[config.mk]
export PLATFORM = ihp-sg13g2
export DESIGN_NAME = operand_fetch_flat
export DESIGN_NICKNAME = d
export VERILOG_FILES = /design/src/rtl/operand_fetch_if.sv /design/src/rtl/operand_fetch.sv /design/src/flat_wrapper.sv
export SDC_FILE = /design/constraint.sdc
export NUM_CORES = 1
export LEC_CHECK = 0
export BUFFER_PORTS_ARGS = -buffer_cell sg13g2_buf_1
export CAP_MARGIN = 20
export CORE_MARGIN = 20
export CORE_UTILIZATION = 25
export DETAILED_ROUTE_END_ITERATION = 12
export PLACE_DENSITY = 0.47
export SYNTH_ARGS = -nofsm -noshare
export SYNTH_HDL_FRONTEND = slang
export SYNTH_SLANG_ARGS = --single-unit
[constraint.sdc]
create_clock -name clk -period 4.3 [get_ports clk]
set_input_delay 0.86 -clock clk [delete_from_list [all_inputs] [get_ports clk]]
set_output_delay 0.86 -clock clk [all_outputs]
set_load 0.03 [all_outputs]
[src/rtl/operand_fetch_if.sv]
// Instruction-in / operand-out handshake bundle for the operand fetch stage.
// The master drives instructions and consumes operands. The slave is the stage itself.
interface operand_fetch_if #(
    parameter int REG_SIZE  = 5,
    parameter int CODE_SIZE = 6,
    parameter int DATA_SIZE = 32,
    parameter int IMM_SIZE  = 16
);
    logic                 in_valid;
    logic                 in_ready;
    logic [CODE_SIZE-1:0] in_code;
    logic [REG_SIZE-1:0]  in_ri;
    logic [REG_SIZE-1:0]  in_rj;
    logic [REG_SIZE-1:0]  in_rk;
    logic [IMM_SIZE-1:0]  in_imm;

    logic                 out_valid;
    logic                 out_ready;
    logic [CODE_SIZE-1:0] out_code;
    logic [REG_SIZE-1:0]  out_ri;
    logic [IMM_SIZE-1:0]  out_imm;
    logic [DATA_SIZE-1:0] out_j;
    logic [DATA_SIZE-1:0] out_k;

    modport master (
        output in_valid, in_code, in_ri, in_rj, in_rk, in_imm, out_ready,
        input  in_ready, out_valid, out_code, out_ri, out_imm, out_j, out_k
    );

    modport slave (
        input  in_valid, in_code, in_ri, in_rj, in_rk, in_imm, out_ready,
        output in_ready, out_valid, out_code, out_ri, out_imm, out_j, out_k
    );
endinterface

[src/rtl/operand_fetch.sv]
// Operand fetch stage: RF read addressing, one-entry ID/EX register, and a
// pending-write scoreboard that blocks RAW/WAW hazards until RF writeback.
module operand_fetch #(
    parameter int REG_SIZE  = 5,
    parameter int CODE_SIZE = 6,
    parameter int DATA_SIZE = 32,
    parameter int IMM_SIZE  = 16
) (
    input  logic                 clk,
    input  logic                 rst,
    operand_fetch_if.slave       bus,
    output logic [REG_SIZE-1:0]  rf_rj,
    output logic [REG_SIZE-1:0]  rf_rk,
    input  logic [DATA_SIZE-1:0] rf_j_data,
    input  logic [DATA_SIZE-1:0] rf_k_data,
    input  logic [CODE_SIZE-1:0] wb_code,
    input  logic [REG_SIZE-1:0]  wb_ri,
    input  logic                 flush,
    output logic [15:0]          stall_cnt
);
    localparam int NREG = 1 << REG_SIZE;
    localparam logic [NREG-1:0] ONE = NREG'(1);

    logic [NREG-1:0] pending;
    logic [NREG-1:0] pending_eff;
    logic [NREG-1:0] clr_mask;
    logic [NREG-1:0] set_mask;
    logic            wb_commit;
    logic            out_writer;
    logic            busy_j;
    logic            busy_k;
    logic            busy_i;
    logic            hazard;
    logic            accept;
    logic            depart;

    function automatic logic is_writer(input logic [CODE_SIZE-1:0] code);
        return (code == CODE_SIZE'(1)) || (code == CODE_SIZE'(2));
    endfunction

    assign rf_rj = bus.in_rj;
    assign rf_rk = bus.in_rk;

    // The RF commits at mid-cycle, so a writeback that is retiring clears its hazard in the same cycle.
    always_comb begin
        wb_commit   = is_writer(wb_code);
        clr_mask    = wb_commit ? (ONE << wb_ri) : '0;
        pending_eff = pending & ~clr_mask;
        out_writer  = bus.out_valid & is_writer(bus.out_code);
        busy_j      = pending_eff[bus.in_rj] | (out_writer & (bus.out_ri == bus.in_rj));
        busy_k      = pending_eff[bus.in_rk] | (out_writer & (bus.out_ri == bus.in_rk));
        busy_i      = pending_eff[bus.in_ri] | (out_writer & (bus.out_ri == bus.in_ri));
        hazard      = bus.in_valid & (bus.in_code != '0)
                      & (busy_j | busy_k | (is_writer(bus.in_code) & busy_i));
        bus.in_ready = ~hazard & (~bus.out_valid | bus.out_ready | flush);
        accept      = bus.in_valid & bus.in_ready;
        depart      = bus.out_valid & bus.out_ready & ~flush;
        set_mask    = (depart & out_writer) ? (ONE << bus.out_ri) : '0;
    end

    // A register that departs and commits in the same cycle stays pending, so the set takes priority.
    always_ff @(posedge clk or posedge rst) begin
        if (rst) begin
            pending <= '0;
        end else begin
            pending <= (pending & ~clr_mask) | set_mask;
        end
    end

    always_ff @(posedge clk or posedge rst) begin
        if (rst) begin
            stall_cnt <= '0;
        end else if (hazard && (stall_cnt != 16'hFFFF)) begin
            stall_cnt <= stall_cnt + 16'd1;
        end
    end

    always_ff @(posedge clk or posedge rst) begin
        if (rst) begin
            bus.out_valid <= 1'b0;
            bus.out_code  <= '0;
            bus.out_ri    <= '0;
            bus.out_imm   <= '0;
            bus.out_j     <= '0;
            bus.out_k     <= '0;
        end else if (accept) begin
            bus.out_valid <= 1'b1;
            bus.out_code  <= bus.in_code;
            bus.out_ri    <= bus.in_ri;
            bus.out_imm   <= bus.in_imm;
            bus.out_j     <= rf_j_data;
            bus.out_k     <= rf_k_data;
        end else if (bus.out_ready || flush) begin
            bus.out_valid <= 1'b0;
        end
    end
endmodule

[src/flat_wrapper.sv]
// flat-port wrapper written by rule: the top's interface ports become plain ports
module operand_fetch_flat 
#(
    parameter int REG_SIZE  = 5,
    parameter int CODE_SIZE = 6,
    parameter int DATA_SIZE = 32,
    parameter int IMM_SIZE  = 16
)
  (clk, rst, rf_rj, rf_rk, rf_j_data, rf_k_data, wb_code, wb_ri, flush, stall_cnt, bus_in_valid, bus_in_code, bus_in_ri, bus_in_rj, bus_in_rk, bus_in_imm, bus_out_ready, bus_in_ready, bus_out_valid, bus_out_code, bus_out_ri, bus_out_imm, bus_out_j, bus_out_k);
  operand_fetch_if #(.REG_SIZE(REG_SIZE), .CODE_SIZE(CODE_SIZE), .DATA_SIZE(DATA_SIZE), .IMM_SIZE(IMM_SIZE)) bus_i ();
  input  logic clk;
  input  logic rst;
  output logic [REG_SIZE-1:0] rf_rj;
  output logic [REG_SIZE-1:0] rf_rk;
  input  logic [DATA_SIZE-1:0] rf_j_data;
  input  logic [DATA_SIZE-1:0] rf_k_data;
  input  logic [CODE_SIZE-1:0] wb_code;
  input  logic [REG_SIZE-1:0] wb_ri;
  input  logic flush;
  output logic [15:0] stall_cnt;
  input wire logic [$bits(bus_i.in_valid)-1:0] bus_in_valid;
  input wire logic [$bits(bus_i.in_code)-1:0] bus_in_code;
  input wire logic [$bits(bus_i.in_ri)-1:0] bus_in_ri;
  input wire logic [$bits(bus_i.in_rj)-1:0] bus_in_rj;
  input wire logic [$bits(bus_i.in_rk)-1:0] bus_in_rk;
  input wire logic [$bits(bus_i.in_imm)-1:0] bus_in_imm;
  input wire logic [$bits(bus_i.out_ready)-1:0] bus_out_ready;
  output wire logic [$bits(bus_i.in_ready)-1:0] bus_in_ready;
  output wire logic [$bits(bus_i.out_valid)-1:0] bus_out_valid;
  output wire logic [$bits(bus_i.out_code)-1:0] bus_out_code;
  output wire logic [$bits(bus_i.out_ri)-1:0] bus_out_ri;
  output wire logic [$bits(bus_i.out_imm)-1:0] bus_out_imm;
  output wire logic [$bits(bus_i.out_j)-1:0] bus_out_j;
  output wire logic [$bits(bus_i.out_k)-1:0] bus_out_k;
  assign bus_i.in_valid = bus_in_valid;
  assign bus_i.in_code = bus_in_code;
  assign bus_i.in_ri = bus_in_ri;
  assign bus_i.in_rj = bus_in_rj;
  assign bus_i.in_rk = bus_in_rk;
  assign bus_i.in_imm = bus_in_imm;
  assign bus_i.out_ready = bus_out_ready;
  assign bus_in_ready = bus_i.in_ready;
  assign bus_out_valid = bus_i.out_valid;
  assign bus_out_code = bus_i.out_code;
  assign bus_out_ri = bus_i.out_ri;
  assign bus_out_imm = bus_i.out_imm;
  assign bus_out_j = bus_i.out_j;
  assign bus_out_k = bus_i.out_k;
  operand_fetch #(.REG_SIZE(REG_SIZE), .CODE_SIZE(CODE_SIZE), .DATA_SIZE(DATA_SIZE), .IMM_SIZE(IMM_SIZE)) u_core (.clk(clk), .rst(rst), .bus(bus_i), .rf_rj(rf_rj), .rf_rk(rf_rk), .rf_j_data(rf_j_data), .rf_k_data(rf_k_data), .wb_code(wb_code), .wb_ri(wb_ri), .flush(flush), .stall_cnt(stall_cnt));
endmodule
* Word level (Yosys, flattened, before mapping)
Index checks and enable logic that the tools add are counted.
** Cells by class
- Multiplexer cells :: 10
- Equality and inequality tests :: 10
- Shifts and indexed selects :: 2
- Bitwise gates (word level) :: 25
- Add/sub/neg operators :: 1
- $lt $le $gt $ge :: 3
- Reductions and logical operators :: 7
** Operators with widths (number)
- $mux W32 :: 2
- $shl A1 B5 Y32 const A :: 2
- $and A32 B32 Y32 :: 1
- $not A32 Y32 :: 1
- $or A32 B32 Y32 :: 1
- $eq A6 B1 Y1 const B :: 3
- $eq A6 B2 Y1 const B :: 3
- $lt A5 B6 Y1 const B :: 3
- $add A16 B1 Y16 const B :: 1
- $ne A16 B16 Y1 const B :: 1
- $bmux W1 S5 :: 3
- $eq A5 B5 Y1 :: 3
- $and A1 B1 Y1 :: 12
- $or A1 B1 Y1 :: 7
- $reduce_bool A6 Y1 :: 1
- $mux W1 :: 5
- $logic_or A1 B1 Y1 :: 4
- $not A1 Y1 :: 3
- $reduce_bool A2 Y1 :: 1
- $logic_and A1 B1 Y1 :: 1
** Storage, ports and cells
- Output and inout bits :: 119
- Word-level logic and storage cells :: 66
- Register bits :: 140

* Logic depth before layout (Yosys ltp)
Gate-level depths: netlist of the first run.
- Word-level depth :: 15
- Depth in mapped cells :: 16
- Gate-level depth less buffers :: 10

* Worst setup path after synthesis of the first run
Ideal clock, no wire load.
- Path kind :: input -> output
- Start point :: input wb_code[4]
- End point :: output bus_in_ready
- Arrival :: 2.605 ns
- Required time :: 3.440 ns
- Path slack :: 0.835 ns
- Cell stages on the path :: 13
- Cells stage by stage :: or4_1 buf_1 buf_2 or4_1 nand3_1 o21ai_1 or4_1 nor4_2 nand4_1 a21o_1 buf_4 buf_1 a22oi_1
** On the way
- Cells in the longest elaborated chain, start to end :: 13
** Ends and longest elaborated chain
- start, declared :: RTL line flat_wrapper.sv:17 : input logic [CODE_SIZE-1:0] wb_code;
- $eq A6 B1 Y1 or $eq A6 B2 Y1 (tied branches) :: RTL line operand_fetch.sv:38 : return (code == CODE_SIZE'(1)) || (code == CODE_SIZE'(2));
- $logic_or A1 B1 Y1 (*) :: RTL line operand_fetch.sv:38
- $mux W32 (*) :: RTL line operand_fetch.sv:47 : clr_mask = wb_commit ? (ONE << wb_ri) : '0;
- $not A32 Y32 (*) :: RTL line operand_fetch.sv:48 : pending_eff = pending & ~clr_mask;
- $and A32 B32 Y32 (*) :: RTL line operand_fetch.sv:48
- $bmux W1 S5, on equally long branches :: RTL line operand_fetch.sv:50, operand_fetch.sv:51, operand_fetch.sv:52
- $mux W1, on equally long branches :: RTL line operand_fetch.sv:50, operand_fetch.sv:51, operand_fetch.sv:52
- $or A1 B1 Y1, on equally long branches :: RTL line operand_fetch.sv:50, operand_fetch.sv:51, operand_fetch.sv:52
- $or A1 B1 Y1 or $and A1 B1 Y1 (tied branches) :: RTL line operand_fetch.sv:54 : & (busy_j | busy_k | (is_writer(bus.in_code) & busy_i));
- $or A1 B1 Y1 (*) :: RTL line operand_fetch.sv:54
- $and A1 B1 Y1 (*) :: RTL line operand_fetch.sv:54
- $not A1 Y1 (*) :: RTL line operand_fetch.sv:55 : bus.in_ready = ~hazard & (~bus.out_valid | bus.out_ready | flush);
- $and A1 B1 Y1 (*) :: RTL line operand_fetch.sv:55
- end, declared :: RTL line flat_wrapper.sv:28 : output wire logic [$bits(bus_i.in_ready)-1:0] bus_in_ready;
Every way passes the cells marked *; elsewhere a longest branch is shown, timed or not. The select of a mux whose other input is x is not followed.

* Worst setup path after layout of the first run
- Start point :: input wb_code[1]
- End point :: output bus_in_ready
The elaborated chain is that of the path after synthesis.

==> run metrics, run 1 <==
run status complete, but fails checks; failing checks fanout limit; first-pass iteration count of the detailed router 4; CTS tree done; WP buf/inv 2; drt wl/cell 38.94 µm; Core Region 54230 µm²; ant diodes 0; Clock Sinks 140; Main synth FF type dfrbpq_1; Metal3 routed WL 20.69 mm; Worst EP required 3.44 ns; CP delay by family, top simple AND/OR/NAND/NOR gates; hold buffers post-CTS 0; initial antenna violation count 0; Site Rows 61; Ys Warns 1; Min-Delay Path Class reg2reg; post-synth top area share 49.52%; Syn Area/Cell 19.05 µm²; synth top area cells dfrbpq_1 (50%), mux2_1 (13%), o21ai_1 (4.3%), buf_16 (2.9%), nand2_1 (2.5%); slowest cell on the critical path nand3_1; first-pass GRT wire length 57.93 mm; Tap Count 0; max-fanout violation count 1; drt drc 0; final hold violation count 0; fill count 3630; vias in the first global route 7399; Horiz. Die Dim 275.4 µm; maximum vdd drop 0.001906 V; Crit Path Max Fanout 8; routed length on Metal2 18.29 mm; FF-to-FF setup slack 1.72 ns; count of pins over their slew limit 0; vias per cell 6.430; most common cell in the netlist dfrbpq_1; initial drt markers 321; initial core utilization 25.54%; CP max stage delay 0.35 ns; setup tns final 0 ns; setup violators final 0; # Post-CTS Setup Buffers 0; WL final 40.15 mm; clock transition at the registers of the reported paths 0.02 ns; Syn Nets 844; die area 75830 µm²; post-synthesis cell type count 32; Routed Antenna Nets 0; largest area contributor in the netlist dfrbpq_1; Setup CP Type in2out; Max Fclk 257.2 MHz; Die Span Y 275.4 µm; post-synthesis sequential area ratio 49.52%; Synth top cells by count dfrbpq_1 (140), mux2_1 (100), o21ai_1 (65); Overall Power 0.004530 W; area delta synth->final 21.35%; post-synthesis register bit count 140; CP endpoint kind output pin; gr usage total 6.910%; IO Pins 236; Seq. cell area 6858 µm²; worst skew pair latency 0.37 ns; Multi-input gate area 6038 µm²; worst-margin pin slew 0.3999 ns; leakage 2422 nW; CTS resizes 0; crit-path cells buf_1 -> xor2_1 -> nand3_1 -> o21ai_1 -> o21ai_1 -> or4_1 -> nor4_2 -> nand4_1 -> a21o_1 -> a22oi_1 -> buf_1; via count 6629; Mapped Area 13850 µm²; ratio of cells with drive above 1 in the final layout 5.238%; global route total overflow 0; CTS Buffer Depth 3; dpl hpwl 32.59 mm; clock skew 0.008142 ns; Max-cap violations 0; fin crit share 90.41%; Syn Inst Count 727; crit path launch type primary input; crit path DAT 3.03 ns; cts bufs inserted 49; largest net degree at the start of global routing 17; Final min period 3.888 ns; Metal4 WL 1.104 mm; GPL Wtd Cong 0.6274; CTS Root Cell buf_8; H-tree Lvls 5; PortBufs 235; RSZ-0062 raised after global routing false; Post-layout nets 1138; pwr dens 269.5 nW/µm²; Relative slew margins 84.05%
cells by family after synthesis:
kind of cell              share of synthesized area (%)
and+or+nand+nor                                   17.83
DFF                                               49.52
buffers and inverters                             6.891
muxes                                             14.48
AOI/OAI and AO/OA                                 7.515
xor gates and xnor gates                          3.773
cell usage in the layout (no fill, tap or decap), drive strengths merged, types with 16 or more instances in the layout:
| cell type | instances |
|---|---|
| o21ai | 65 |
| or4 | 17 |
| a21oi | 18 |
| nor2 | 27 |
| and2 | 20 |
| nand3 | 29 |
| xor2 | 16 |
| nand4 | 31 |
| buf | 357 |
| nor2b | 18 |
| mux2 | 100 |
| dfrbpq | 140 |
| xnor2 | 20 |
| inv | 30 |
| nand2b | 16 |
| nand2 | 47 |
sequential cells by signal (all words and copies together) (netlist names):
name                  flops
u_core.pending           32
u_core.bus.out_k         32
u_core.stall_cnt         16
u_core.bus.out_code       6
u_core.bus.out_valid      1
u_core.bus.out_j         32
u_core.bus.out_imm       16
u_core.bus.out_ri         5
layer usage:
metal   vias up  GRT usage (%)  part of all wire, %
Metal5        -              0                 0.15
Metal4        8         0.1127                  2.7
Metal3      173          12.76                   52
Metal2     3155          14.95                   46
Metal1     3293              -                    -
final cells by class:
type                    instances  area share (%)
clock buffers                  49           8.949
inverters                      18          0.5829
clock inverters                12          0.3886
multi-input cells             504           35.92
flip-flops and latches        140           40.80
repair buffers                308           13.35
metrics by stage:
stage / utilization [%] / setup slack, ns / hold slack (ns) / area, µm² / instances
2_1_floorplan: - / 0.8355 / 0.2790 / 13850 / 727
3_3_place_gp: 28.10 / 0.5251 / 0.2871 / 15240 / 970
3_5_place_dp: 28.10 / 0.4423 / 0.2906 / 15240 / 970
4_1_cts: 30.99 / 0.4446 / 0.3004 / 16810 / 1031
5_1_grt: 30.99 / 0.1988 / 0.3138 / 16810 / 1031
6_report: 30.99 / 0.4124 / 0.2948 / 16810 / 1031
final timing paths:
path | cells past startpoint | end | startpoint
max | 11 | bus_in_ready | wb_code[1]
min | 1 | u_core.stall_cnt[13] | u_core.stall_cnt[13]
max reg2reg | 12 | u_core.bus.out_j[0] | u_core.bus.out_code[0]
min reg2reg | 1 | u_core.stall_cnt[13] | u_core.stall_cnt[13]
max in group asynchronous | 6 | u_core.bus.out_j[5] | rst
min in group asynchronous | 2 | u_core.bus.out_imm[1] | rst
where the power goes:
part / switching (W) / internal (W) / total (W)
clock: 0.000497 / 0.00111 / 0.00161
combinational: 0.000490 / 0.000280 / 0.000771
sequential: 0.0000991 / 0.00205 / 0.00215
No activity file was read; power rests on OpenSTA's default activity.
==> inputs of run 2 (changes only) <==
==> constraint.sdc (replaced) <==
create_clock -name clk -period 4.1 [get_ports clk]
set_input_delay 0.82 -clock clk [delete_from_list [all_inputs] [get_ports clk]]
set_output_delay 0.82 -clock clk [all_outputs]
set_load 0.03 [all_outputs]
==> run 2 against run 1 <==
Compared with the run above:
- the flow still finishes with violations (fanout limit)
- flip-flop and latch count did not move
- power up 5.0%
- final area increased by 0.33%
- utilization grew 0.10 points
- die area unchanged
- critical path depth is the same
- first-iteration DRC count shrank 1.2%
- largest cell class unchanged
- largest power group unchanged
==> run metrics, run 2 (synthesized netlist as in run 1, its figures left out) <==
CTS tree done; crit path launch type primary input; drt drc 0 (unchanged); dpl hpwl 32.67 mm (+0.27%); CP max stage delay 0.37 ns (+0.02 ns); clock transition at the registers of the reported paths 0.03 ns (about the same); via count 6636 (+0.11%); count of pins over their slew limit 0 (unchanged); GPL Wtd Cong 0.6246 (-0.45%); slowest cell on the critical path nand3_1; final hold violation count 0 (unchanged); CTS Root Cell buf_8; Horiz. Die Dim 275.4 µm (unchanged); Metal4 WL 1.213 mm (+9.9%); global route total overflow 0 (unchanged); IO Pins 236 (unchanged); Pint 0.003610 W (+4.9%); Min-Delay Path Class reg2reg; gr usage total 6.904% (about the same); switching share of power 24.08% (+0.095 points); Site Rows 61 (unchanged); Die Span Y 275.4 µm (unchanged); initial core utilization 25.54% (unchanged); CP endpoint kind output pin; clock share of power 35.6% (about the same); initial antenna violation count 1 (+1); cts bufs inserted 49 (unchanged); Routed Antenna Nets 0 (unchanged); area delta synth->final 21.76%; fill count 3636 (+0.17%); first-pass GRT wire length 57.66 mm (-0.47%); Setup CP Type in2out; first-pass iteration count of the detailed router 5 (+1); Worst EP required 3.28 ns (-0.16 ns); Crit Path Max Fanout 8 (unchanged); Final min period 3.801 ns; worst skew pair latency 0.37 ns (about the same); initial drt markers 317 (-1.2%); pwr dens 282.1 nW/µm² (+4.7%); ratio of cells with drive above 1 in the final layout 5.390% (+0.15 points); Max-cap violations 0 (unchanged); drt wl/cell 38.48 µm (-1.2%); commonest non-fill, non-tap cell in the layout buf_1; worst-margin pin slew 0.4464 ns (+0.04656 ns); WL final 39.98 mm (-0.43%); failing checks fanout limit; die area 75830 µm² (unchanged); fin crit share 92.71%; # Post-CTS Setup Buffers 0 (unchanged); Relative slew margins 82.20% (-1.9 points); setup violators final 0 (unchanged); CTS resizes 0 (unchanged); routed length on Metal2 18.56 mm (+1.5%); vias in the first global route 7220 (-2.4%); PortBufs 235 (unchanged); run status complete, but fails checks; ant diodes 0 (unchanged); largest net degree at the start of global routing 17 (unchanged); RSZ-0062 raised after global routing false; maximum vdd drop 0.005807 V (+200%); hold buffers post-CTS 0 (unchanged); Clock Sinks 140 (unchanged); Overall Power 0.004758 W (+5.0%); setup tns final 0 ns (unchanged); Post-layout nets 1146 (+0.70%); clock skew 0.007790 ns (-0.0003520 ns); crit-path cells buf_1 -> nor4_2 -> nand3_1 -> o21ai_1 -> nor2_1 -> or4_1 -> nor4_2 -> nand4_1 -> a21o_1 -> a22oi_1 -> buf_1; max-fanout violation count 1 (unchanged); crit path DAT 2.98 ns (-0.05 ns); post-layout util 31.10% (+0.10 points); vias per cell 6.387 (-0.67%); H-tree Lvls 5 (unchanged); Regs by FF count u_core.bus.out_j (32), u_core.bus.out_k (32), u_core.pending (32); Tap Count 0 (unchanged); Comb power frac 17.0% (about the same); most frequent cells in the layout buf_1 (312), dfrbpq_1 (140), mux2_1 (100), o21ai_1 (65), nand2_1 (47); Sequential Power Share 47.4% (about the same); CTS Buffer Depth 3 (unchanged); leakage 2417 nW (-0.21%); Max Fclk 263.1 MHz; Sw Pwr 0.001145 W (+5.4%); Metal3 routed WL 20.16 mm (-2.6%); Core Region 54230 µm² (unchanged)
-- run 2: changes by cell type in the layout (fill, tap and decap cells not counted) --
cell and change:
buf_4 -1, buf_2 +3, buf_1 +6
-- run 2: power by group through the flow --
| stage | sequential [W] | combinational, W | clock, W |
|---|---|---|---|
| 2_1_floorplan | 0.00247 | 0.000368 | 0 |
| 5_1_grt | 0.00228 | 0.000871 | 0.00179 |
| 4_1_cts | 0.00226 | 0.000820 | 0.00172 |
| 3_5_place_dp | 0.00226 | 0.000825 | 0 |
| 3_3_place_gp | 0.00227 | 0.000820 | 0 |
| 6_report | 0.00225 | 0.000809 | 0.00170 |
-- run 2: layout make-up --
type / instances / area [µm²] / share of cell area (%)
flip-flops and latches: 140 / 6858 / 40.67
multi-input cells: 504 / 6038 / 35.80
repair buffers: 316 / 2301 / 13.64
clock buffers: 49 / 1504 / 8.919
inverters: 18 / 97.98 / 0.5810
clock inverters: 12 / 65.32 / 0.3873
-- run 2: routing by layer --
metal	part of all wire (%)	global-route usage, %	vias up
Metal5	0.093	0	-
Metal3	50	12.62	176
Metal1	-	-	3309
Metal2	46	15.05	3142
Metal4	3.0	0.1521	9
-- run 2: worst paths after layout --
path                            slack [ns]  cells after the start              startpoint                    end
worst min-delay path                  0.29                      1    u_core.stall_cnt[11]   u_core.stall_cnt[11]
worst min register to register        0.29                      1    u_core.stall_cnt[11]   u_core.stall_cnt[11]
min in group asynchronous             0.72                      2                     rst   u_core.bus.out_j[28]
max in group asynchronous             2.31                      6                     rst   u_core.stall_cnt[15]
worst max register to register        1.47                     12  u_core.bus.out_code[1]  u_core.bus.out_imm[1]
worst max-delay path                  0.30                     11              wb_code[4]           bus_in_ready
-- run 2: stage by stage --
step	worst slack [ns]	cells	hold WS, ns	instance area [µm²]
floorplan	0.6829	727	0.2790	13850
global route	0.1255	1039	0.3079	16860
CTS	0.3222	1039	0.2916	16860
global placement	0.3502	978	0.2852	15300
detailed placement	0.3305	978	0.2843	15300
finish	0.2989	1039	0.2881	16860
-- run 2: critical path: cells and delay by family --
kind	cells	cell delay [ns]
buffers and inverters	2	0.28
and+or+nand+nor	6	1.27
AOI/OAI and AO/OA	3	0.62
==> inputs of run 3 (changes only) <==
--- a/config.mk
+++ b/config.mk
@@ -11,6 +11,7 @@
 export CORE_UTILIZATION = 25
 export DETAILED_ROUTE_END_ITERATION = 12
 export PLACE_DENSITY = 0.47
+export REMOVE_ABC_BUFFERS = 1
 export SYNTH_ARGS = -nofsm -noshare
 export SYNTH_HDL_FRONTEND = slang
 export SYNTH_SLANG_ARGS = --single-unit
==> run 3 against run 2 <==
Compared with the run above:
- the flow still finishes with violations (fanout limit)
- count of clock-buffer cells in the layout is the same
- critical endpoint unchanged
- final area shrank 0.16%
- flip-flop and latch count did not move
- routed wire length is 0.88% lower
==> run metrics, run 3 (synthesized netlist as in run 1, its figures left out) <==
global route total overflow 0 (unchanged); commonest non-fill, non-tap cell in the layout buf_1; RSZ-0062 raised after global routing false; initial core utilization 25.54% (unchanged); largest net degree at the start of global routing 17 (unchanged); Final WS setup 0.2284 ns (-0.07048 ns); via count 6575 (-0.92%); crit path DAT 3.05 ns (+0.07 ns); Max Fclk 258.3 MHz (-1.8%); first-pass GRT wire length 56.97 mm (-1.2%); Horiz. Die Dim 275.4 µm (unchanged); Worst Hold Path EP u_core.stall_cnt[12]; Regs by FF count u_core.bus.out_j (32), u_core.bus.out_k (32), u_core.pending (32); GPL Wtd Cong 0.6226 (-0.32%); setup tns final 0 ns (unchanged); failing checks fanout limit; run status complete, but fails checks; CTS Root Cell buf_8; initial antenna violation count 0 (-1); hold_sp u_core.stall_cnt[12]; Comb power frac 17.1% (about the same); Clock Sinks 140 (unchanged); Min-Delay Path Class reg2reg; Sw Pwr 0.001156 W (+0.88%); Die Span Y 275.4 µm (unchanged); # Post-CTS Setup Buffers 0 (unchanged); Core Region 54230 µm² (unchanged); dpl hpwl 32.49 mm (-0.56%); Worst EP required 3.28 ns (about the same); CP endpoint kind output pin; vias per cell 6.359 (-0.44%); CTS Buffer Depth 3 (unchanged); Pint 0.003610 W (about the same); post-place setup slack 0.3028 ns (-0.02764 ns); fin crit share 94.43% (+1.7 points); vias in the first global route 7240 (+0.28%); FF-to-FF setup slack 1.49 ns (+0.02 ns); CTS tree done; Final min period 3.872 ns (+0.07048 ns); Post-layout nets 1141 (-0.44%); setup violators final 0 (unchanged); Tap Count 0 (unchanged); H-tree Lvls 5 (unchanged); most frequent cells in the layout buf_1 (305), dfrbpq_1 (140), mux2_1 (100), o21ai_1 (65), nand2_1 (47); final hold violation count 0 (unchanged); clock share of power 35.6% (about the same); initial drt markers 283 (-11%); PortBufs 235 (unchanged); drt drc 0 (unchanged); Max-cap violations 0 (unchanged); die area 75830 µm² (unchanged); Sequential Power Share 47.3% (about the same); maximum vdd drop 0.003210 V (-45%); WL final 39.63 mm (-0.88%); pwr dens 283.2 nW/µm² (+0.38%); CTS resizes 0 (unchanged); Crit Path Max Fanout 8 (unchanged); Critical R2R Launch u_core.bus.out_code[1]; hold buffers post-CTS 0 (unchanged); clock transition at the registers of the reported paths 0.03 ns (about the same); r2r worst-path depth 13 (+1); leakage 2420 nW (+0.12%); clock skew 0.02388 ns (+0.01609 ns); ratio of cells with drive above 1 in the final layout 5.609% (+0.22 points); r2r endpoint u_core.bus.out_j[28]; Site Rows 61 (unchanged); switching share of power 24.23% (+0.16 points); area delta synth->final 21.56%; drt wl/cell 38.32 µm (-0.40%); max-fanout violation count 1 (unchanged); cts bufs inserted 49 (unchanged); Relative slew margins 81.42% (-0.77 points); gr usage total 6.769% (-0.13 points); worst-margin pin slew 0.4658 ns (+0.01938 ns); IO Pins 236 (unchanged); ant diodes 0 (unchanged); Routed Antenna Nets 0 (unchanged); crit path launch type primary input; worst skew pair latency 0.38 ns (about the same); worst hold path depth 1 (unchanged); count of pins over their slew limit 0 (unchanged); Setup CP Type in2out; first-pass iteration count of the detailed router 5 (unchanged)
[run 3: changes by cell type in the layout (fill, tap and decap cells not counted), sizes merged]
| cell | change |
|---|---|
| buf | -5 |
[run 3: worst max-delay path by stage]
| stage | slack (ns) | cells past startpoint | endpoint | from |
|---|---|---|---|---|
| after floorplan | 0.14 | 10 | u_core.bus.out_code[0] | wb_code[4] |
| after global placement | 0.36 | 12 | bus_in_ready | wb_code[1] |
| after detailed placement | 0.30 | 11 | bus_in_ready | wb_code[4] |
| after CTS | 0.29 | 11 | bus_in_ready | wb_code[4] |
| after global routing | 0.08 | 12 | bus_in_ready | wb_code[1] |
| final | 0.23 | 11 | bus_in_ready | wb_code[4] |
[run 3: through the flow]
stage,area (µm²),std cells,utilization [%],power [W],hold slack (ns)
after floorplan,12990,662,-,0.002794,0.2790
after global placement,15270,973,28.15,0.003095,0.2844
after detailed placement,15270,973,28.15,0.003091,0.2865
after CTS,16840,1034,31.05,0.004801,0.2958
after global routing,16840,1034,31.05,0.004944,0.3077
final,16840,1034,31.05,0.004768,0.2893
[run 3: cell type report]
cell class,instances,area (µm²)
flip-flops and latches,140,6858
inverters,18,97.98
repair buffers,311,2273
multi-input cells,504,6038
clock inverters,12,65.32
clock buffers,49,1504
fillers,3617,37390
[run 3: routing by layer]
layer	wire [µm]	share of wire, %	up-vias	track usage, %
Metal4	938	2.4	0	0.1240
Metal5	0	0	-	0
Metal3	22710	57	154	13.81
Metal2	15980	40	3127	12.96
Metal1	-	-	3294	-
[run 3: power by group through the flow]
stage                     Sequential (W)  Clock [W]  Combinational [W]
after CTS                        0.00226    0.00172           0.000821
after detailed placement         0.00227          0           0.000825
after floorplan                  0.00248          0           0.000313
after global placement           0.00228          0           0.000819
final                            0.00226    0.00170           0.000815
after global routing             0.00228    0.00179           0.000874
[run 3: critical path: stages]
cell and delay (ns):
buf_1 0.07, nor4_2 0.38, nand3_1 0.38, o21ai_1 0.27, o21ai_1 0.11, or4_1 0.24, nor4_2 0.14, nand4_1 0.17
a21o_1 0.18, a22oi_1 0.10, buf_1 0.20
